<file path="src/rtl/uart_tx_framer.sv">
// uart_tx_framer: frames one byte as start + 8 data bits (LSB first) + optional parity + stop bit(s),
// advancing one bit per baud_tick.
// Ports:
//   clk_in      system clock, all registers on its rising edge
//   rst         synchronous active-high reset, aborts any frame in progress
//   baud_tick   single-cycle pulse once per bit period
//   data_in     byte to transmit, captured on data_valid && data_ready
//   data_valid  data_in holds a byte offered for transmission
//   data_ready  high in IDLE only
//   tx          registered serial line, idle high
//   busy        high whenever not IDLE
//   frame_done  one-cycle pulse in the cycle whose tick ends the last stop bit
module uart_tx_framer #(
    parameter int PARITY    = 0,
    parameter int STOP_BITS = 1
) (
    input  logic       clk_in,
    input  logic       rst,
    input  logic       baud_tick,
    input  logic [7:0] data_in,
    input  logic       data_valid,
    output logic       data_ready,
    output logic       tx,
    output logic       busy,
    output logic       frame_done
);
    typedef enum logic [2:0] {IDLE, WAIT, START, DATA, PAR, STOP} state_t;
    state_t     state_q, state_d;
    logic [7:0] shreg_q, shreg_d;
    logic [2:0] bit_idx_q, bit_idx_d;
    logic       stop_cnt_q, stop_cnt_d;
    logic       tx_q, tx_d;
    logic       last_stop;
    logic       par_bit;
    assign last_stop = stop_cnt_q == 1'(STOP_BITS - 1);
    assign par_bit   = (^shreg_q) ^ (PARITY == 2);
    always_ff @(posedge clk_in) begin
        if (rst) begin
            state_q    <= IDLE;
            shreg_q    <= '0;
            bit_idx_q  <= '0;
            stop_cnt_q <= 1'b0;
            tx_q       <= 1'b1;
        end else begin
            state_q    <= state_d;
            shreg_q    <= shreg_d;
            bit_idx_q  <= bit_idx_d;
            stop_cnt_q <= stop_cnt_d;
            tx_q       <= tx_d;
        end
    end
    // The shift register is only loaded at accept; data bits are picked out by
    // index so the captured byte stays intact for the parity computation.
    always_comb begin
        state_d    = state_q;
        shreg_d    = shreg_q;
        bit_idx_d  = bit_idx_q;
        stop_cnt_d = stop_cnt_q;
        tx_d       = tx_q;
        case (state_q)
            IDLE: if (data_valid) begin
                state_d = WAIT;
                shreg_d = data_in;
            end
            WAIT: if (baud_tick) begin
                state_d = START;
                tx_d    = 1'b0;
            end
            START: if (baud_tick) begin
                state_d   = DATA;
                tx_d      = shreg_q[0];
                bit_idx_d = '0;
            end
            DATA: if (baud_tick) begin
                if (bit_idx_q == 3'd7) begin
                    state_d    = (PARITY != 0) ? PAR : STOP;
                    tx_d       = (PARITY != 0) ? par_bit : 1'b1;
                    stop_cnt_d = 1'b0;
                end else begin
                    bit_idx_d = bit_idx_q + 3'd1;
                    tx_d      = shreg_q[bit_idx_q + 3'd1];
                end
            end
            PAR: if (baud_tick) begin
                state_d    = STOP;
                tx_d       = 1'b1;
                stop_cnt_d = 1'b0;
            end
            STOP: if (baud_tick) begin
                tx_d = 1'b1;
                if (last_stop) state_d = IDLE;
                else stop_cnt_d = stop_cnt_q + 1'b1;
            end
            default: state_d = IDLE;
        endcase
    end
    // frame_done is decoded from the ending tick so the very next cycle is already IDLE.
    always_comb begin
        data_ready = state_q == IDLE;
        busy       = state_q != IDLE;
        tx         = tx_q;
        frame_done = !rst && baud_tick && state_q == STOP && last_stop;
    end
endmodule

</file>
<file path="config.mk">
export PLATFORM = ihp-sg13g2
export DESIGN_NAME = uart_tx_framer
export DESIGN_NICKNAME = d
export VERILOG_FILES = /design/src/rtl/uart_tx_framer.sv
export SDC_FILE = /design/constraint.sdc
export NUM_CORES = 1
export LEC_CHECK = 0
export ABC_AREA = 0
export ABC_CLOCK_PERIOD_IN_PS = 920
export BUFFER_PORTS_ARGS = -buffer_cell sg13g2_buf_2
export CORE_ASPECT_RATIO = 1.4
export CORE_UTILIZATION = 25
export DETAILED_ROUTE_END_ITERATION = 6
export PLACE_DENSITY = 0.48
export SYNTH_ARGS = -nofsm -noshare
export SYNTH_HDL_FRONTEND = slang
export SYNTH_SLANG_ARGS = --single-unit
</file>
<file path="constraint.sdc">
create_clock -name clk_in -period 0.92 [get_ports clk_in]
set_input_delay 0.046 -clock clk_in [delete_from_list [all_inputs] [get_ports clk_in]]
set_output_delay 0.046 -clock clk_in [all_outputs]
set_load 0.005 [all_outputs]
</file>
==> results.toml, run 1 <==
[status]
status = "complete, no violations"

[place]
dpl.hpwl_um = 2338
buffer_ports.inserted = 15
globalplace.congestion = 0.4632

[timing]
max_clock_freq_ghz = 1.131
min_period_over_period_pct = 96.09
finalSetupTns_ns = 0
setup_viol_count_final = 0
finalWorstPathRequiredPeriod_ns = 0.8840
timing.max_slew.rel_slack_pct = 93.51
measured_slew_at_the_worst_slew_check_pin_ns = 0.1627
timing.final.hold_violations = 0
finalClockSkew_ns = 0.003464
final_max_slew_viol_count = 0
grt_setup_unrepaired = "false"
fanout_violations = 0

[drt]
drt_antenna_net_count = 0
route.metal3.wl_um = 1141
postRouteWirelength_um = 2978
vias = 772
route.layer.metal2.wl_um = 1793
dr.pass1.iters = 4
routedWlPerCell_um = 20.40
avgViaCountPerCell = 5.288
metal4WireLength_um = 43
route.detailed.drc = 0
drtIter0Drc = 41

[worst_setup_path]
cp_slowest_cell = "sg13g2_dfrbpq_1"
worst_setup_path_end_kind = "register"
timing_worst_setup_path_type = "register to register"
crit_fanout = 6
rr_startpoint = "bit_idx_q[1]"
critical_path.max_stage_delay_ns = 0.23
critPathRequiredTime_ns = 0.99
ff2ff_setup_slack_ns = 0.04
regToRegEndpoint = "state_q[1]"
cp_data_arrival_time_ns = 0.95
critPathLaunchType = "register"
cell_repeated_most_along_the_worst_path = "sg13g2_o21ai_1"
critical_path_cell_by_cell = "buf_8 -> nand3_1 -> o21ai_1 -> o21ai_1 -> inv_1 -> nor3_1"
reg2regPathDepth = 6

[min_path]
min_delay_path_depth = 3
timing.hold.worst.start = "data_in[3]"
min_delay_worst_endpoint = "shreg_q[3]"
hp-class = "primary input to register"

[cells_and_area]
layout-drive-gt1-share_pct = 35.62
n_antenna_cell = 0
mostFrequentLayoutCell = "sg13g2_buf_2"
layout.nets = 159
area_delta_synth_final_pct = 21.55
layout.cells.most_common_list = "sg13g2_buf_2, sg13g2_tiehi, sg13g2_nand2_1, sg13g2_dfrbpq_1, sg13g2_nand2_2"

[floorplanning]
row_count = 25
die_w_um = 103.8
coreArea_sq_mm = 0.006441
die_height_um = 131.4
initial_core_util_pct = 25.75
floorplan.die_area_sq_mm = 0.01364
i_o_pin_cnt = 16
tapCellCount = 0

[clocking]
insertion_delay_ns = 0.18
cts.clk_slew.worst_paths_ns = 0.04
count_of_hold_buffers_inserted_by_post_cts_repair = 0
tritoncts.num_buffers = 5
cts.sinks = 15
htree_levels = 2
cts-root-to-sink-buffers = 2
cts_tree = "built"
root_buffer = "sg13g2_buf_4"

[pwr]
static-leakage-power_uw = 0.2797
p_per_area_mw_per_mm2 = 731.9
power_uw = 1475
vdd_ir_drop_max_mv = 3.042

[flow_run]
cap_violations = 0

[yosys]
synth_seq_cells = 15
yosys.cell_types.count = 23
synth.avg_cell_area_sq_um = 15.50
netlist_instances = 107
netlist_area_sq_mm = 0.001658
count_of_warnings_emitted_by_yosys = 1
seq_area_frac_synth_pct = 44.31

[global_route]
maximum_number_of_pins_on_one_net_before_global_route_repair = 9
global_route_wire_length_before_repair_um = 4608
gr-total-overflow = 0
antenna_found_initial = 0
first_global_vias = 765
globalRouteTotalUtil_pct = 3.248
==> critical path, delay by kind of cell (launching register included) <==
kind | cells | cell delay, ns
DFF | 1 | 0.23
and+or+nand+nor | 2 | 0.17
buffers and inverters | 2 | 0.15
AOI/OAI and AO/OA | 2 | 0.23
==> worst max path at each step <==
stage | startpoint | endpoint | depth (start not counted)
after CTS | state_q[2] | frame_done | 4
after global placement | state_q[0] | shreg_q[7] | 5
final | bit_idx_q[1] | state_q[1] | 6
after global routing | state_q[0] | shreg_q[4] | 5
after detailed placement | state_q[0] | shreg_q[4] | 5
after floorplan | state_q[0] | shreg_q[0] | 6
==> what timing repair did <==
| item | in CTS | in global routing |
|---|---|---|
| pin swaps | 0 | 3 |
| resized for setup | 4 | 8 |
| setup buffers | 0 | 1 |
| endpoints found under the setup margin | 1 | 11 |
==> per-stage QoR <==
step                area (sq um)  setup slack, ns  instances  util [%]  hold WS [ns]
floorplan                   1760          0.08006        121         -        0.1452
global placement            1872          0.05692        139     29.07        0.2128
detailed placement          1872          0.03947        139     29.07        0.2147
CTS                         1963         0.005767        145     30.48       0.01841
global route                2016          0.01061        146     31.30       0.01553
finish                      2016          0.03596        146     31.30       0.02972
==> cells by family (layout without fill, tap and decap cells) <==
group | Yosys count | count (layout) | share of synthesized area [%]
buffers and inverters | 13 | 38 | 9.410
other | 1 | 15 | 0.4377
muxes | 1 | 1 | 1.094
DFF | 15 | 15 | 44.31
and+or+nand+nor | 51 | 51 | 27.35
AOI/OAI and AO/OA | 26 | 26 | 17.39
==> routing by layer <==
layer   vias up  GRT usage [%]  part of all wire (%)
Metal1      433              -                     -
Metal3        9          4.594                    38
Metal5        -              0                     0
Metal4        0              0                   1.4
Metal2      330          8.930                    60
==> registers in the layout, indices dropped and copies added, names as in the netlist <==
name       cells
tx             1
state_q        3
shreg_q        8
bit_idx_q      3
==> area by class of cell <==
class | instances | area (sq um)
repair buffers | 26 | 275.8
fillers | 461 | 4425
flip-flops and latches | 15 | 738.5
clock inverters | 1 | 5.443
inverters | 6 | 32.66
multi-input cells | 78 | 782.0
clock buffers | 5 | 72.58
tie cells | 15 | 108.9
==> cell usage after synthesis, drive strengths merged <==
library cell  instances  share of area [%]
a221oi                1               0.88
nand2                23                 12
nand3                 2                1.1
nand2b                2                1.1
tiehi                 1               0.44
nor4                  2                1.3
buf                   7                7.4
dfrbpq               15                 44
nor3                  7                4.3
nor2b                 4                2.4
inv                   6                2.0
nor2                  8                3.5
mux2                  1                1.1
a21oi                17                 12
and2                  3                1.6
a22oi                 2                1.3
o21ai                 6                3.3
==> power by group <==
| part | total, uW | switching, uW | internal, uW |
|---|---|---|---|
| registers | 942 | 17.2 | 925 |
| clock network | 355 | 153 | 202 |
| logic | 178 | 98.3 | 80.1 |
| total | 1480 | 268 | 1210 |
Note: power is estimated with default switching activity, not from simulation.
==> run 2: changes to the inputs <==
--- a/config.mk
+++ b/config.mk
@@ -8,7 +8,7 @@
 export ABC_AREA = 0
 export ABC_CLOCK_PERIOD_IN_PS = 920
 export BUFFER_PORTS_ARGS = -buffer_cell sg13g2_buf_2
-export CORE_ASPECT_RATIO = 1.4
+export CORE_ASPECT_RATIO = 0.7
 export CORE_UTILIZATION = 25
 export DETAILED_ROUTE_END_ITERATION = 6
 export PLACE_DENSITY = 0.48
==> run 2 against run 1 <==
Compared with the run above: routed wire length fell by 1.0%; sequential share of layout area rose by 0.87 points; setup slack improved by 0.020 ns; design area fell by 2.1%; die area barely moved; non-clock buffer count did not move; first-iteration DRC count rose by 9.8%; highest routed layer unchanged; utilization rose by 0.39 points.
==> results.toml, run 2 (synthesized netlist as in run 1, its figures left out) <==
[clocking]
cts.clk_slew.worst_paths_ns = 0.04
root_buffer = "sg13g2_buf_4"
count_of_hold_buffers_inserted_by_post_cts_repair = 0
htree_levels = 2
tritoncts.num_buffers = 5
cts-root-to-sink-buffers = 2
insertion_delay_ns = 0.18
cts_tree = "built"
cts.sinks = 15

[global_route]
globalRouteTotalUtil_pct = 3.209
gr-total-overflow = 0
first_global_vias = 773
maximum_number_of_pins_on_one_net_before_global_route_repair = 9
antenna_found_initial = 0
global_route_wire_length_before_repair_um = 4665

[floorplanning]
die_w_um = 132.3
die_height_um = 103.1
i_o_pin_cnt = 16
tapCellCount = 0
coreArea_sq_mm = 0.006231
initial_core_util_pct = 26.62
row_count = 17
floorplan.die_area_sq_mm = 0.01365

[drt]
route.detailed.drc = 0
route.layer.metal2.wl_um = 1650
dr.pass1.iters = 4
drtIter0Drc = 45
routedWlPerCell_um = 20.19
drt_antenna_net_count = 0
metal4WireLength_um = 27
postRouteWirelength_um = 2948
vias = 755
route.metal3.wl_um = 1270
avgViaCountPerCell = 5.171

[timing]
grt_setup_unrepaired = "true"
fanout_violations = 0
timing.max_slew.rel_slack_pct = 93.90
timing.final.hold_violations = 0
setup_viol_count_final = 0
min_period_over_period_pct = 93.88
final_max_slew_viol_count = 0
finalWorstPathRequiredPeriod_ns = 0.8637
finalClockSkew_ns = 0.003065
worst_slack_ns = 0.05630
measured_slew_at_the_worst_slew_check_pin_ns = 0.1530
max_clock_freq_ghz = 1.158

[cells_and_area]
layout.cells.most_common_list = "sg13g2_buf_2, sg13g2_tiehi, sg13g2_nand2_1"
top_regs = "shreg_q: 8 flops, bit_idx_q: 3 flops, state_q: 3 flops"
mostFrequentLayoutCell = "sg13g2_buf_2"
registers.top_by_ff_count = "shreg_q"
area_delta_synth_final_pct = 19.04
n_antenna_cell = 0
layout-drive-gt1-share_pct = 33.56
layout.cells.non_filler = 146
layout.filler_cells = 427
largest_reg_flops = 8
layout.nets = 159
finalInstanceArea_sq_mm = 0.001974

[worst_setup_path]
rr_startpoint = "bit_idx_q[1]"
regToRegEndpoint = "tx"
critPathRequiredTime_ns = 0.97
cp_data_arrival_time_ns = 0.92
crit_fanout = 7
reg2regPathDepth = 5
worst_setup_path_end_kind = "register"
timing_worst_setup_path_type = "register to register"
critPathLaunchType = "register"
ff2ff_setup_slack_ns = 0.06

[place]
placed_cell_area_sq_mm = 0.001858
dpl.hpwl_um = 2249
globalplace.congestion = 0.4550
placedCellCount = 138
buffer_ports.inserted = 15
placement.setup.worst_slack_ns = -0.004615

[min_path]
timing.hold.worst.start = "data_in[6]"
min_delay_path_depth = 3
min_delay_worst_endpoint = "shreg_q[6]"
hp-class = "primary input to register"

[flow_run]
cap_violations = 0

[pwr]
static-leakage-power_uw = 0.2732
p_per_area_mw_per_mm2 = 748.5
vdd_ir_drop_max_mv = 9.109

[status]
status = "complete, no violations"
run 2: final cells by class:
cell class              instances  area [sq um]  area share, %
repair buffers                 26         239.5          12.13
clock inverters                 1         5.443         0.2757
multi-input cells              78         774.7          39.25
tie cells                      15         108.9          5.515
inverters                       6         32.66          1.654
flip-flops and latches         15         740.3          37.50
clock buffers                   5         72.58          3.676
run 2: where the power goes:
| group | total, uW | switching, uW | internal, uW |
|---|---|---|---|
| Combinational | 172 | 97.1 | 75.2 |
| Clock | 364 | 162 | 202 |
| Sequential | 941 | 16.3 | 925 |
| Total | 1480 | 275 | 1200 |
run 2: worst max-delay path by stage:
stage | from | endpoint | slack, ns | depth (start not counted)
2_1_floorplan | state_q[0] | shreg_q[0] | 0.08 | 6
3_3_place_gp | bit_idx_q[1] | tx | 0.002 | 6
3_5_place_dp | bit_idx_q[1] | tx | -0.005 | 6
4_1_cts | state_q[0] | frame_done | 0.01 | 3
5_1_grt | bit_idx_q[1] | tx | -0.01 | 5
6_report | bit_idx_q[1] | tx | 0.06 | 5
run 2: routing by layer:
layer | part of all wire, % | vias up | track usage (%)
Metal5 | 0 | - | 0
Metal4 | 0.92 | 0 | 0
Metal3 | 43 | 10 | 5.446
Metal2 | 56 | 312 | 7.652
Metal1 | - | 433 | -
run 2: metrics by stage:
step	hold slack, ns	util [%]	power (uW)	setup TNS, ns
2_1_floorplan	0.1452	-	1072	0
3_3_place_gp	0.2136	29.82	1118	0
3_5_place_dp	0.2144	29.82	1119	-0.004615
4_1_cts	0.01618	31.10	1491	0
5_1_grt	0.007865	31.68	1554	-0.01384
6_report	0.02241	31.68	1478	0
run 2: timing repair:
item	4_1_cts	5_1_grt
hold endpoints to repair	0	0
setup buffers	0	2
resized for setup	1	6
setup endpoints to repair	1	2
pin swaps	0	3
run 2: critical path, stage by stage (launching register included):
cell,delay (ns)
sg13g2_dfrbpq_2,0.21
sg13g2_nor2b_1,0.08
sg13g2_mux2_1,0.11
sg13g2_a221oi_1,0.14
sg13g2_o21ai_1,0.10
sg13g2_a22oi_1,0.09
==> run 3: changes to the inputs <==
--- a/config.mk
+++ b/config.mk
@@ -8,10 +8,10 @@
 export ABC_AREA = 0
 export ABC_CLOCK_PERIOD_IN_PS = 920
 export BUFFER_PORTS_ARGS = -buffer_cell sg13g2_buf_2
-export CORE_ASPECT_RATIO = 0.7
-export CORE_UTILIZATION = 25
+export CORE_AREA = 18 18 81 84
 export DETAILED_ROUTE_END_ITERATION = 6
-export PLACE_DENSITY = 0.48
+export DIE_AREA = 0 0 99 102
+export PLACE_DENSITY = 0.7
 export SYNTH_ARGS = -nofsm -noshare
 export SYNTH_HDL_FRONTEND = slang
 export SYNTH_SLANG_ARGS = --single-unit
==> run 3 against run 2 <==
Compared with the run above: clock power is 28% lower; first-iteration DRC count is 31% higher; total power is 6.7% lower; utilization is 17 points higher; non-clock buffer count is 2 higher; setup slack worse by 0.0073 ns; critical path depth is 1 lower; highest routed layer unchanged; fmax is 0.84% lower; die area is 26% lower; count of clock-buffer cells in the layout stayed put; sequential cell count stayed put.
==> results.toml, run 3 (synthesized netlist as in run 1, its figures left out) <==
[cells_and_area]
fin_util_pct = 49.05
n_antenna_cell = 0
area_delta_synth_final_pct = 18.60
layout.nets = 161
mostFrequentLayoutCell = "sg13g2_buf_2"
layout.cells.most_common_list = "sg13g2_buf_2, sg13g2_tiehi, sg13g2_nand2_1"
layout.filler_cells = 259
layout-drive-gt1-share_pct = 29.05
largest_reg_flops = 8
top_regs = "shreg_q: 8 flops, bit_idx_q: 3 flops, state_q: 3 flops"
registers.top_by_ff_count = "shreg_q"
layout.cells.non_filler = 148

[timing]
min_period_over_period_pct = 94.67
timing.final.hold_violations = 0
grt_setup_unrepaired = "false"
max_clock_freq_ghz = 1.148
finalSetupTns_ns = 0
fanout_violations = 0
setup_viol_count_final = 0
worst_slack_ns = 0.04900
timing.max_slew.rel_slack_pct = 89.71
measured_slew_at_the_worst_slew_check_pin_ns = 0.2581
finalClockSkew_ns = 0.008376
final_max_slew_viol_count = 0
finalWorstPathRequiredPeriod_ns = 0.8710

[place]
buffer_ports.inserted = 15
globalplace.congestion = 0.4665
placement.setup.worst_slack_ns = 0.03155
dpl.hpwl_um = 2103
placedCellCount = 136

[worst_setup_path]
timing.critical_path.buf_inv = 0
cp_slowest_cell = "sg13g2_dfrbpq_1"
reg2regPathDepth = 4
critical_path_cell_by_cell = "mux2_1 -> a221oi_1 -> o21ai_1 -> a22oi_1"
crit_fanout = 6
worst_setup_path_end_kind = "register"
cp_data_arrival_time_ns = 0.94
setup.worst_path.start = "bit_idx_q[2]"
critical-path-top-delay-family = "compound AO/OA/AOI/OAI gates"
critical_path.max_stage_delay_ns = 0.24
rr_startpoint = "bit_idx_q[2]"
ff2ff_setup_slack_ns = 0.05
timing_worst_setup_path_type = "register to register"
critPathRequiredTime_ns = 0.99
critPathLaunchType = "register"
last_element_of_the_critical_path = "tx"
cp.depth = 4
regToRegEndpoint = "tx"

[clocking]
insertion_delay_ns = 0.19
htree_levels = 2
cts-root-to-sink-buffers = 2
cts.sinks = 15
root_buffer = "sg13g2_buf_2"
cts_tree = "built"
tritoncts.num_buffers = 5
cts.clk_slew.worst_paths_ns = 0.05

[global_route]
global_route_wire_length_before_repair_um = 4363
antenna_found_initial = 0
maximum_number_of_pins_on_one_net_before_global_route_repair = 9
gr-total-overflow = 0
globalRouteTotalUtil_pct = 4.130
first_global_vias = 763

[min_path]
min_delay_path_depth = 3
hp-class = "primary input to register"

[floorplanning]
i_o_pin_cnt = 16
die_w_um = 99
tapCellCount = 0
coreArea_sq_mm = 0.004010
row_count = 17
initial_core_util_pct = 41.36
die_height_um = 102
floorplan.die_area_sq_mm = 0.01010

[drt]
drtIter0Drc = 59
avgViaCountPerCell = 5.216
routedWlPerCell_um = 18.59
vias = 772
dr.pass1.iters = 4
route.detailed.drc = 0
postRouteWirelength_um = 2752
drt_antenna_net_count = 0

[pwr]
static-leakage-power_uw = 0.1326
vdd_ir_drop_max_mv = 5.420
p_per_area_mw_per_mm2 = 701.0
power_uw = 1379

[status]
status = "complete, no violations"

[flow_run]
cap_violations = 0
run 3: cell types whose count changed in the layout (fill, tap and decap cells not counted), sizes merged:
cell	before	now
buf	31	30
dlygate4sd3	0	3
run 3: cell type report:
type                    count  area [sq um]  share of cell area, %
repair buffers             28         275.8                  14.02
multi-input cells          78         760.2                  38.65
tie cells                  15         108.9                  5.535
flip-flops and latches     15         738.5                  37.55
inverters                   6         32.66                  1.661
clock buffers               5         45.36                  2.306
clock inverters             1         5.443                 0.2768
run 3: worst min-delay path by stage:
stage	slack, ns	startpoint	to
after floorplan	0.15	data_in[0]	shreg_q[0]
after global placement	0.21	data_in[5]	shreg_q[5]
after detailed placement	0.22	rst	bit_idx_q[0]
after CTS	0.01	rst	bit_idx_q[0]
after global routing	0.009	data_in[1]	shreg_q[1]
final	0.02	data_in[6]	shreg_q[6]
run 3: tightest hold or removal path, stage by stage:
cell and delay [ns]:
sg13g2_buf_2 0.06, sg13g2_nand2_2 0.03, sg13g2_a21oi_2 0.04
run 3: routing by layer:
metal,track usage [%],wire [um]
Metal5,0,0
Metal4,0,40
Metal3,7.098,1292
Metal2,9.638,1419
run 3: per-stage QoR:
step / hold WS (ns) / area (sq um)
6_report: 0.02476 / 1967
5_1_grt: 0.009174 / 1967
4_1_cts: 0.01065 / 1891
3_5_place_dp: 0.2161 / 1840
3_3_place_gp: 0.2130 / 1840
2_1_floorplan: 0.1452 / 1760
run 3: repair_timing:
action	4_1_cts	5_1_grt
hold buffers	0	3
endpoints found under the hold margin	0	3
endpoints found under the setup margin	0	11
gates resized for setup	0	3
setup buffers	0	3
run 3: where the power goes:
part / internal (uW) / switching [uW]
Clock: 111 / 152
Sequential: 921 / 15.3
Combinational: 82.4 / 96.8
